`src/rtl/axi4l_lsu_master.sv`:
```
// AXI4-Lite initiator that turns an LSU-style req/gnt/rvalid data port into single
// outstanding AXI4-Lite read or write transactions; package and bus interface live here too.

package axi4l_pkg;
    typedef logic [31:0] addr_t;
    typedef logic [31:0] data_t;
    typedef logic [3:0]  strb_t;

    typedef enum logic [1:0] {
        RESP_OKAY   = 2'b00,
        RESP_EXOKAY = 2'b01,
        RESP_SLVERR = 2'b10,
        RESP_DECERR = 2'b11
    } resp_t;
endpackage

interface axi4l_if (
    input logic aclk,
    input logic aresetn
);
    import axi4l_pkg::*;

    addr_t       awaddr;
    logic [2:0]  awprot;
    logic        awvalid;
    logic        awready;
    data_t       wdata;
    strb_t       wstrb;
    logic        wvalid;
    logic        wready;
    logic [1:0]  bresp;
    logic        bvalid;
    logic        bready;
    addr_t       araddr;
    logic [2:0]  arprot;
    logic        arvalid;
    logic        arready;
    data_t       rdata;
    logic [1:0]  rresp;
    logic        rvalid;
    logic        rready;

    modport master (
        input  aclk, aresetn, awready, wready, bresp, bvalid, arready, rdata, rresp, rvalid,
        output awaddr, awprot, awvalid, wdata, wstrb, wvalid, bready, araddr, arprot, arvalid, rready
    );

    modport slave (
        input  aclk, aresetn, awaddr, awprot, awvalid, wdata, wstrb, wvalid, bready,
               araddr, arprot, arvalid, rready,
        output awready, wready, bresp, bvalid, arready, rdata, rresp, rvalid
    );
endinterface

module axi4l_lsu_master
    import axi4l_pkg::*;
#(
    parameter logic [2:0] PROT = 3'b000
) (
    input  logic        req_i,
    output logic        gnt_o,
    input  logic        we_i,
    input  logic [3:0]  be_i,
    input  logic [31:0] addr_i,
    input  logic [31:0] wdata_i,
    output logic        rvalid_o,
    output logic [31:0] rdata_o,
    output logic        err_o,
    axi4l_if.master     axi
);

    typedef enum logic [2:0] {
        IDLE,
        WR_ADDR_DATA,
        WR_RESP,
        RD_ADDR,
        RD_RESP
    } state_t;

    state_t state_q, state_d;
    addr_t  addr_q, addr_d;
    strb_t  be_q, be_d;
    data_t  wdata_q, wdata_d;
    data_t  rdata_q, rdata_d;
    logic   awvalid_q, awvalid_d;
    logic   wvalid_q, wvalid_d;
    logic   arvalid_q, arvalid_d;
    logic   bready_q, bready_d;
    logic   rready_q, rready_d;
    logic   rvalid_q, rvalid_d;
    logic   err_q, err_d;

    // NOTE: every output of this block is assigned a default first, so no path can infer a latch.
    always_comb begin
        state_d   = state_q;
        addr_d    = addr_q;
        be_d      = be_q;
        wdata_d   = wdata_q;
        rdata_d   = rdata_q;
        awvalid_d = awvalid_q;
        wvalid_d  = wvalid_q;
        arvalid_d = arvalid_q;
        bready_d  = bready_q;
        rready_d  = rready_q;
        rvalid_d  = 1'b0;
        err_d     = err_q;
        gnt_o     = 1'b0;

        unique case (state_q)
            IDLE: begin
                gnt_o = req_i;
                if (req_i) begin
                    addr_d  = addr_i;
                    be_d    = be_i;
                    wdata_d = wdata_i;
                    if (we_i) begin
                        awvalid_d = 1'b1;
                        wvalid_d  = 1'b1;
                        state_d   = WR_ADDR_DATA;
                    end else begin
                        arvalid_d = 1'b1;
                        state_d   = RD_ADDR;
                    end
                end
            end

            WR_ADDR_DATA: begin
                // AW and W retire independently; move on once neither is still pending.
                if (awvalid_q && axi.awready) awvalid_d = 1'b0;
                if (wvalid_q && axi.wready)   wvalid_d  = 1'b0;
                if (!awvalid_d && !wvalid_d) begin
                    bready_d = 1'b1;
                    state_d  = WR_RESP;
                end
            end

            WR_RESP: begin
                if (axi.bvalid && bready_q) begin
                    bready_d = 1'b0;
                    rvalid_d = 1'b1;
                    err_d    = (axi.bresp != RESP_OKAY);
                    state_d  = IDLE;
                end
            end

            RD_ADDR: begin
                if (arvalid_q && axi.arready) begin
                    arvalid_d = 1'b0;
                    rready_d  = 1'b1;
                    state_d   = RD_RESP;
                end
            end

            RD_RESP: begin
                if (axi.rvalid && rready_q) begin
                    rready_d = 1'b0;
                    rvalid_d = 1'b1;
                    rdata_d  = axi.rdata;
                    err_d    = (axi.rresp != RESP_OKAY);
                    state_d  = IDLE;
                end
            end

            default: state_d = IDLE;
        endcase
    end

    // NOTE: the latched request fields are reset as well, so the bus never shows X after reset.
    always_ff @(posedge axi.aclk or negedge axi.aresetn) begin
        if (!axi.aresetn) begin
            state_q   <= IDLE;
            addr_q    <= '0;
            be_q      <= '0;
            wdata_q   <= '0;
            rdata_q   <= '0;
            awvalid_q <= 1'b0;
            wvalid_q  <= 1'b0;
            arvalid_q <= 1'b0;
            bready_q  <= 1'b0;
            rready_q  <= 1'b0;
            rvalid_q  <= 1'b0;
            err_q     <= 1'b0;
        end else begin
            state_q   <= state_d;
            addr_q    <= addr_d;
            be_q      <= be_d;
            wdata_q   <= wdata_d;
            rdata_q   <= rdata_d;
            awvalid_q <= awvalid_d;
            wvalid_q  <= wvalid_d;
            arvalid_q <= arvalid_d;
            bready_q  <= bready_d;
            rready_q  <= rready_d;
            rvalid_q  <= rvalid_d;
            err_q     <= err_d;
        end
    end

    assign axi.awaddr  = addr_q;
    assign axi.awprot  = PROT;
    assign axi.awvalid = awvalid_q;
    assign axi.wdata   = wdata_q;
    assign axi.wstrb   = be_q;
    assign axi.wvalid  = wvalid_q;
    assign axi.bready  = bready_q;
    assign axi.araddr  = addr_q;
    assign axi.arprot  = PROT;
    assign axi.arvalid = arvalid_q;
    assign axi.rready  = rready_q;

    assign rvalid_o = rvalid_q;
    assign rdata_o  = rdata_q;
    assign err_o    = err_q;

endmodule
```
`src/flat_wrapper.sv`:
```
// flat-port wrapper written by rule: the top's interface ports become plain ports
module axi4l_lsu_master_flat import axi4l_pkg::*;
#(
    parameter logic [2:0] PROT = 3'b000
)
  (req_i, gnt_o, we_i, be_i, addr_i, wdata_i, rvalid_o, rdata_o, err_o, aclk, aresetn, axi_awready, axi_wready, axi_bresp, axi_bvalid, axi_arready, axi_rdata, axi_rresp, axi_rvalid, axi_awaddr, axi_awprot, axi_awvalid, axi_wdata, axi_wstrb, axi_wvalid, axi_bready, axi_araddr, axi_arprot, axi_arvalid, axi_rready);
  axi4l_if axi_i (.aclk(aclk), .aresetn(aresetn));
  input  logic req_i;
  output logic gnt_o;
  input  logic we_i;
  input  logic [3:0] be_i;
  input  logic [31:0] addr_i;
  input  logic [31:0] wdata_i;
  output logic rvalid_o;
  output logic [31:0] rdata_o;
  output logic err_o;
  input wire logic aclk;
  input wire logic aresetn;
  input wire logic [$bits(axi_i.awready)-1:0] axi_awready;
  input wire logic [$bits(axi_i.wready)-1:0] axi_wready;
  input wire logic [$bits(axi_i.bresp)-1:0] axi_bresp;
  input wire logic [$bits(axi_i.bvalid)-1:0] axi_bvalid;
  input wire logic [$bits(axi_i.arready)-1:0] axi_arready;
  input wire logic [$bits(axi_i.rdata)-1:0] axi_rdata;
  input wire logic [$bits(axi_i.rresp)-1:0] axi_rresp;
  input wire logic [$bits(axi_i.rvalid)-1:0] axi_rvalid;
  output wire logic [$bits(axi_i.awaddr)-1:0] axi_awaddr;
  output wire logic [$bits(axi_i.awprot)-1:0] axi_awprot;
  output wire logic [$bits(axi_i.awvalid)-1:0] axi_awvalid;
  output wire logic [$bits(axi_i.wdata)-1:0] axi_wdata;
  output wire logic [$bits(axi_i.wstrb)-1:0] axi_wstrb;
  output wire logic [$bits(axi_i.wvalid)-1:0] axi_wvalid;
  output wire logic [$bits(axi_i.bready)-1:0] axi_bready;
  output wire logic [$bits(axi_i.araddr)-1:0] axi_araddr;
  output wire logic [$bits(axi_i.arprot)-1:0] axi_arprot;
  output wire logic [$bits(axi_i.arvalid)-1:0] axi_arvalid;
  output wire logic [$bits(axi_i.rready)-1:0] axi_rready;
  assign axi_i.awready = axi_awready;
  assign axi_i.wready = axi_wready;
  assign axi_i.bresp = axi_bresp;
  assign axi_i.bvalid = axi_bvalid;
  assign axi_i.arready = axi_arready;
  assign axi_i.rdata = axi_rdata;
  assign axi_i.rresp = axi_rresp;
  assign axi_i.rvalid = axi_rvalid;
  assign axi_awaddr = axi_i.awaddr;
  assign axi_awprot = axi_i.awprot;
  assign axi_awvalid = axi_i.awvalid;
  assign axi_wdata = axi_i.wdata;
  assign axi_wstrb = axi_i.wstrb;
  assign axi_wvalid = axi_i.wvalid;
  assign axi_bready = axi_i.bready;
  assign axi_araddr = axi_i.araddr;
  assign axi_arprot = axi_i.arprot;
  assign axi_arvalid = axi_i.arvalid;
  assign axi_rready = axi_i.rready;
  axi4l_lsu_master #(.PROT(PROT)) u_core (.req_i(req_i), .gnt_o(gnt_o), .we_i(we_i), .be_i(be_i), .addr_i(addr_i), .wdata_i(wdata_i), .rvalid_o(rvalid_o), .rdata_o(rdata_o), .err_o(err_o), .axi(axi_i));
endmodule
```
`config.mk`:
```
export PLATFORM = ihp-sg13g2
export DESIGN_NAME = axi4l_lsu_master_flat
export DESIGN_NICKNAME = d
export VERILOG_FILES = /design/src/rtl/axi4l_lsu_master.sv /design/src/flat_wrapper.sv
export SDC_FILE = /design/constraint.sdc
export NUM_CORES = 1
export LEC_CHECK = 0
export BUFFER_PORTS_ARGS = -buffer_cell sg13g2_buf_1
export CORE_ASPECT_RATIO = 0.7
export CORE_UTILIZATION = 25
export CTS_BUF_LIST = sg13g2_buf_4 sg13g2_buf_8
export CTS_CLUSTER_DIAMETER = 80
export CTS_CLUSTER_SIZE = 4
export DETAILED_ROUTE_END_ITERATION = 10
export PLACE_DENSITY = 0.57
export SETUP_SLACK_MARGIN = 0.02
export SLEW_MARGIN = 10
export SYNTH_ARGS = -nofsm -noshare
export SYNTH_HDL_FRONTEND = slang
export SYNTH_SLANG_ARGS = --single-unit
export TNS_END_PERCENT = 5
```
`constraint.sdc`:
```
create_clock -name aclk -period 2.2 [get_ports aclk]
set_clock_uncertainty 0.05 [all_clocks]
set_input_delay 0.55 -clock aclk [delete_from_list [all_inputs] [get_ports aclk]]
set_output_delay 0.55 -clock aclk [all_outputs]
set_load 0.01 [all_outputs]
```
==> flow_metrics.env, run 1 <==
export IMPL_outcome="finished, violations left"
export IMPL_failed_checks="fanout limit"
export IMPL_min_from="u_core.axi.wdata[25]$_DFFE_PN0P_"
export IMPL_layout_drive_gt1_share_pct=5.00
export IMPL_yosys_area_share_simple_pct=3.81
export IMPL_remaining_drc_errors=0
export IMPL_gp_congestion=0.596
export IMPL_max_clock_path_buffers=2
export IMPL_tap_cells=0
export IMPL_final_area_mm2=0.0103
export IMPL_dieArea_mm2=0.0475
export IMPL_hpwl_um=15700
export IMPL_start_kind="input pin"
export IMPL_grt_overflow=0
export IMPL_min_to="u_core.axi.wdata[25]$_DFFE_PN0P_"
export IMPL_ir_drop_mv=5.28
export IMPL_min_period_over_period_pct=73.7
export IMPL_final_setup_viol_count=0
export IMPL_synth_xor_area_share_pct=0
export IMPL_route_metal3_wl_um=9220
export IMPL_cts_tree="done"
export IMPL_drv_fanout=1
export IMPL_pin_count=259
export IMPL_rr_endpoint="u_core.rdata_o[10]$_DFFE_PN0P_"
export IMPL_numCtsBuffers=17
export IMPL_routed_wl_um=18700
export IMPL_cts_root_buf="buf_8"
export IMPL_finalHoldViolCount=0
export IMPL_diodes=0
export IMPL_metal4_length_um=25
export IMPL_rsz0062_at_grt="false"
export IMPL_r2r_start="u_core.state_q[2]$_DFFE_PN0P_"
export IMPL_synth_seq_area_share_pct=64.7
export IMPL_clock_fmax_mhz=617
export IMPL_required_ps=1600
export IMPL_regToRegSetupSlack_ps=820
export IMPL_drt_pass1_iter_count=4
export IMPL_area_growth_pct=23.7
export IMPL_postSynthCellCount=320
export IMPL_pre_cts_slack_ps=462
export IMPL_drt_iter0_markers=86
export IMPL_grt_start_max_net_pins=17
export IMPL_antenna_found_initial=0
export IMPL_grt_pass1_wl_um=27700
export IMPL_cts_setup_buffers=0
export IMPL_seq_area_mm2=0.00539
export IMPL_yosys_warnings=1
export IMPL_clkSlewWorstSetupHoldPaths_ps=30
export IMPL_rows=40
export IMPL_powerDensity_mw_per_mm2=687
export IMPL_fillers=2146
export IMPL_dieHeight_um=188
export IMPL_syn_area_per_cell_um2=26.0
export IMPL_worst_ep_arrival_time_ps=1020
export IMPL_netlist_area_mm2=0.00833
export IMPL_setup_tns_ps=0
export IMPL_die_w_um=253
export IMPL_total_power_mw=7.08
export IMPL_r2r_cells=5
export IMPL_whs_path_depth=1
export IMPL_criticalPathCategory="in2out"
export IMPL_hp_class="reg2reg"
export IMPL_vias=3044
export IMPL_clock_latency_ps=230
export IMPL_multi_input_area_mm2=0.00232
export IMPL_dpl_cell_area_mm2=0.00990
export IMPL_synth_seq_cells=110
export IMPL_fp_coreArea_mm2=0.0329
export IMPL_clkSinkCount=110
export IMPL_htreeDepth=4
export IMPL_synth_comb_area_leader="multiplexers"
export IMPL_antenna_left=0
export IMPL_grt_pass1_vias=3580
export IMPL_io_buffers=252
export IMPL_synth_compound_area_share_pct=1.81
export IMPL_start_util_pct=25.3
export IMPL_nNetsFinal=693
export IMPL_relSlewSlack_pct=90.1
export IMPL_wl_per_cell_um=32.3
export IMPL_worstPathMaxFanout=5
export IMPL_setup_ws_ps=579
export IMPL_finalCriticalPeriod_ps=1620
export IMPL_leakagePower_nw=1470
export IMPL_drv_slew=0
export IMPL_via_per_inst=5.25
export IMPL_tightest_slew_ps=248
export IMPL_grt_total_usage_pct=5.26
export IMPL_synth_distinct_cells=25
export IMPL_wl_metal2_um=9500
export IMPL_synthMuxAreaShare_pct=22.3
export IMPL_cts_hold_buf=0
export IMPL_ctsResizeCount=0
export IMPL_cp_end_kind="primary output"
export IMPL_cap_viol_max_count=0
-- how the worst max path moves through the flow --
stage	start	endpoint	slack (ps)
2_1_floorplan	req_i	gnt_o	640
3_3_place_gp	axi_rvalid	u_core.rdata_o[20]$_DFFE_PN0P_	490
3_5_place_dp	axi_rvalid	u_core.rdata_o[14]$_DFFE_PN0P_	460
4_1_cts	req_i	gnt_o	560
5_1_grt	req_i	gnt_o	510
6_report	req_i	gnt_o	580
-- area by class of cell --
class                   instances  area share, %
inverters                       6          0.317
multi-input cells             152           22.5
tie cells                       6          0.422
clock inverters                 2          0.106
clock buffers                  17           3.89
flip-flops and latches        110           52.3
repair buffers                287           20.5
-- sequential cells by signal, summed over array words and instances, names as in the netlist --
| signal | cells |
|---|---|
| u_core.axi.rready | 1 |
| u_core.axi.wdata | 32 |
| u_core.err_o | 1 |
| u_core.axi.bready | 1 |
| u_core.rvalid_o | 1 |
| u_core.axi.wstrb | 4 |
| u_core.state_q | 3 |
| u_core.axi.arvalid | 1 |
| u_core.axi.wvalid | 1 |
| u_core.axi.awvalid | 1 |
| u_core.rdata_o | 32 |
| u_core.axi.araddr | 32 |
-- where the power goes --
part           switching [mW]  internal, mW
logic                   0.901         0.964
registers               0.316          3.85
clock network           0.476         0.567
-- critical path, stage by stage --
cell     delay [ps]
buf_1            70
nor2b_2         140
nand2_2         110
inv_1            50
buf_1           100
-- cells in the mapped netlist, drive strengths merged --
master,count,area share [%]
a21oi,7,0.76
nor3,1,0.11
nand4,1,0.13
nor2,4,0.39
o21ai,4,0.44
nand2,14,1.3
inv,6,0.39
nand3,1,0.11
or2,4,0.44
tielo,1,0.087
mux2,102,22
and3,2,0.30
nand3b,1,0.15
nand2b,1,0.17
a22oi,2,0.26
buf,51,7.0
nor2b,4,0.52
dfrbpq,110,65
and2,2,0.22
a221oi,2,0.35
-- layer usage --
layer / up-vias / share of wire (%) / global-route usage, %
Metal1: 1662 / - / -
Metal2: 1376 / 51 / 11.7
Metal3: 6 / 49 / 9.53
Metal4: 0 / 0.13 / 0
Metal5: - / 0 / 0
-- through the flow --
step,utilization (%),hold slack [ps],instances
CTS,31.3,269,580
detailed placement,30.0,258,561
global placement,30.0,250,561
global route,31.3,279,580
finish,31.3,264,580
floorplan,-,255,325
-- cell families (layout without fill, tap and decap cells) --
family	count (synthesis)	after routing
buf+inv	57	312
compound gates	15	15
simple gates	35	35
flops	110	110
other cells	1	6
mux	102	102
-- cell usage in the layout (no fill, tap or decap), types with 2 or more instances in the layout --
cell	n
or2_1	4
and2_1	2
inv_1	8
a221oi_1	2
nor2b_1	2
buf_1	282
a21oi_1	7
o21ai_1	4
nand2_1	13
mux2_2	2
nor2b_2	2
mux2_1	100
buf_2	3
nor2_1	3
dfrbpq_1	110
and3_1	2
a22oi_1	2
buf_8	18
tielo	6
Power figures use the tool's default switching activity.
==> run 2: changes to the inputs <==
--- a/config.mk
+++ b/config.mk
@@ -12,7 +12,7 @@
 export CTS_CLUSTER_DIAMETER = 80
 export CTS_CLUSTER_SIZE = 4
 export DETAILED_ROUTE_END_ITERATION = 10
-export PLACE_DENSITY = 0.57
+export PLACE_DENSITY = 0.59
 export SETUP_SLACK_MARGIN = 0.02
 export SLEW_MARGIN = 10
 export SYNTH_ARGS = -nofsm -noshare
==> constraint.sdc (replaced) <==
create_clock -name aclk -period 1.39 [get_ports aclk]
set_clock_uncertainty 0.05 [all_clocks]
set_input_delay 0.3475 -clock aclk [delete_from_list [all_inputs] [get_ports aclk]]
set_output_delay 0.3475 -clock aclk [all_outputs]
set_load 0.01 [all_outputs]
==> run 2 against run 1 <==
- the run still ends with fanout limit unresolved
- cell area increased by 3.6%
- utilization is 1.1 points higher
- clock power rose by 59%
- non-clock buffer count rose by 16
- hold slack got worse by 15 ps
- sequential cell count unchanged
- clock-buffer cell count unchanged
- routed wire length is 2.4% higher
- via count rose by 1.9%
- register-to-register slack worse by 560 ps
- sequential share of layout area shrank 1.8 points
- critical endpoint unchanged
- largest power group unchanged
- highest routed layer unchanged
==> flow_metrics.env, run 2 (same netlist as run 1, synthesis figures left out) <==
export IMPL_outcome="finished, violations left"
export IMPL_failed_checks="fanout limit"
export IMPL_clkSinkCount=110
export IMPL_pin_count=259
export IMPL_crit_family="buffers and inverters"
export IMPL_start_kind="input pin"
export IMPL_grt_pass1_vias=3722
export IMPL_tap_cells=0
export IMPL_leakagePower_nw=1450
export IMPL_relSlewSlack_pct=84.3
export IMPL_drv_slew=0
export IMPL_min_to="u_core.axi.araddr[0]$_DFFE_PN0P_"
export IMPL_criticalPathCategory="in2out"
export IMPL_htreeDepth=4
export IMPL_min_period_over_period_pct=87.7
export IMPL_regToRegSetupSlack_ps=260
export IMPL_rsz0062_at_grt="false"
export IMPL_max_clock_path_buffers=2
export IMPL_cp_slowest_cell="nor2b_2"
export IMPL_rr_endpoint="u_core.axi.araddr[27]$_DFFE_PN0P_"
export IMPL_rows=40
export IMPL_grt_total_usage_pct=5.37
export IMPL_antenna_left=0
export IMPL_nNetsFinal=709
export IMPL_startpoint="req_i"
export IMPL_critPathBufInv=3
export IMPL_cp_end_kind="primary output"
export IMPL_whs_path_depth=2
export IMPL_final_setup_viol_count=0
export IMPL_grt_start_max_net_pins=17
export IMPL_layout_drive_gt1_share_pct=9.06
export IMPL_powerDensity_mw_per_mm2=1060
export IMPL_place_inst=574
export IMPL_grt_pass1_wl_um=27900
export IMPL_diodes=0
export IMPL_layoutNonFillerInstCount=596
export IMPL_wl_per_cell_um=32.2
export IMPL_fin_util_pct=32.4
export IMPL_hp_class="in2reg"
export IMPL_dieArea_mm2=0.0475
export IMPL_final_common_cell="buf_1"
export IMPL_drt_iter0_markers=132
export IMPL_finalHoldViolCount=0
export IMPL_grt_overflow=0
export IMPL_clkSlewWorstSetupHoldPaths_ps=40
export IMPL_worstPathMaxFanout=5
export IMPL_numCtsBuffers=17
export IMPL_finalCriticalPeriod_ps=1220
export IMPL_area_growth_pct=28.2
export IMPL_dieHeight_um=188
export IMPL_required_ps=990
export IMPL_whs_ps=250
export IMPL_crit_chain="buf_1 -> nor2b_2 -> nand2_2 -> inv_1 -> buf_1"
export IMPL_fp_coreArea_mm2=0.0329
export IMPL_antenna_found_initial=0
export IMPL_max_stage_delay_ps=140
export IMPL_drv_fanout=1
export IMPL_clock_latency_ps=230
export IMPL_cts_hold_buf=0
export IMPL_via_per_inst=5.20
export IMPL_ir_drop_mv=6.75
export IMPL_vias=3102
export IMPL_drt_pass1_iter_count=4
export IMPL_die_w_um=253
export IMPL_min_from="addr_i[0]"
export IMPL_fillers=2147
export IMPL_clock_fmax_mhz=820
export IMPL_worst_ep_arrival_time_ps=820
export IMPL_setup_tns_ps=0
export IMPL_layout_common_cells="274 x buf_1, 109 x dfrbpq_1, 100 x mux2_1"
export IMPL_cts_root_buf="buf_8"
export IMPL_gp_congestion=0.586
export IMPL_r2r_cells=6
export IMPL_cts_tree="done"
export IMPL_hpwl_um=15900
export IMPL_start_util_pct=25.3
export IMPL_io_buffers=252
export IMPL_tightest_slew_ps=394
export IMPL_cap_viol_max_count=0
export IMPL_routed_wl_um=19200
export IMPL_r2r_start="u_core.state_q[1]$_DFFE_PN0P_"
export IMPL_total_power_mw=11.3
export IMPL_remaining_drc_errors=0
export IMPL_crit_path_frequent_cell="buf_1"
-- run 2: cell types whose count changed in the layout (fill, tap and decap cells not counted) --
cell      change
dfrbpq_2      +1
buf_8        +10
buf_2         +7
buf_16        +1
buf_4         +6
buf_1         -8
dfrbpq_1      -1
-- run 2: worst max path at each step --
| stage | endpoint | depth (start not counted) |
|---|---|---|
| 4_1_cts | gnt_o | 4 |
| 3_3_place_gp | u_core.rdata_o[2]$_DFFE_PN0P_ | 6 |
| 5_1_grt | gnt_o | 4 |
| 6_report | gnt_o | 5 |
| 3_5_place_dp | u_core.axi.araddr[7]$_DFFE_PN0P_ | 6 |
| 2_1_floorplan | gnt_o | 5 |
-- run 2: per-stage QoR --
step / instance area [µm²] / setup slack, ps
final: 10700 / 170
after global routing: 10700 / 36.6
after CTS: 10700 / 36.5
after detailed placement: 10300 / 54.7
after global placement: 10300 / 90.0
after floorplan: 8370 / 236
-- run 2: routing by layer --
| metal | up-vias | wire length [µm] | GRT usage [%] |
|---|---|---|---|
| Metal5 | - | 0 | 0 |
| Metal2 | 1397 | 9210 | 11.3 |
| Metal3 | 6 | 9950 | 10.2 |
| Metal1 | 1699 | - | - |
| Metal4 | 0 | 31 | 0 |
-- run 2: final cells by class --
| type | instances | area, µm² | area share [%] |
|---|---|---|---|
| Sequential cell | 110 | 5390 | 50.4 |
| Timing Repair Buffer | 303 | 2490 | 23.3 |
| Multi-Input combinational cell | 152 | 2320 | 21.7 |
| Clock buffer | 17 | 401 | 3.75 |
| Tie cell | 6 | 43.5 | 0.407 |
| Inverter | 6 | 32.7 | 0.306 |
| Clock inverter | 2 | 10.9 | 0.102 |
-- run 2: worst register-to-register path: stages (launching register included) --
cell,delay [ps]
dfrbpq_1,250
nor2_2,80
nand2_2,60
buf_1,80
buf_4,110
buf_1,180
mux2_1,210
-- run 2: power by group --
part | switching, mW | total, mW | internal, mW
logic | 1.44 | 3.07 | 1.62
registers | 0.509 | 6.61 | 6.10
clock network | 0.755 | 1.65 | 0.897
-- run 2: repair_timing --
action,CTS,global route
gates resized for setup,0,1
endpoints found under the hold margin,0,0
pin swaps,2,1
setup buffers,1,2
setup endpoints to repair,1,1
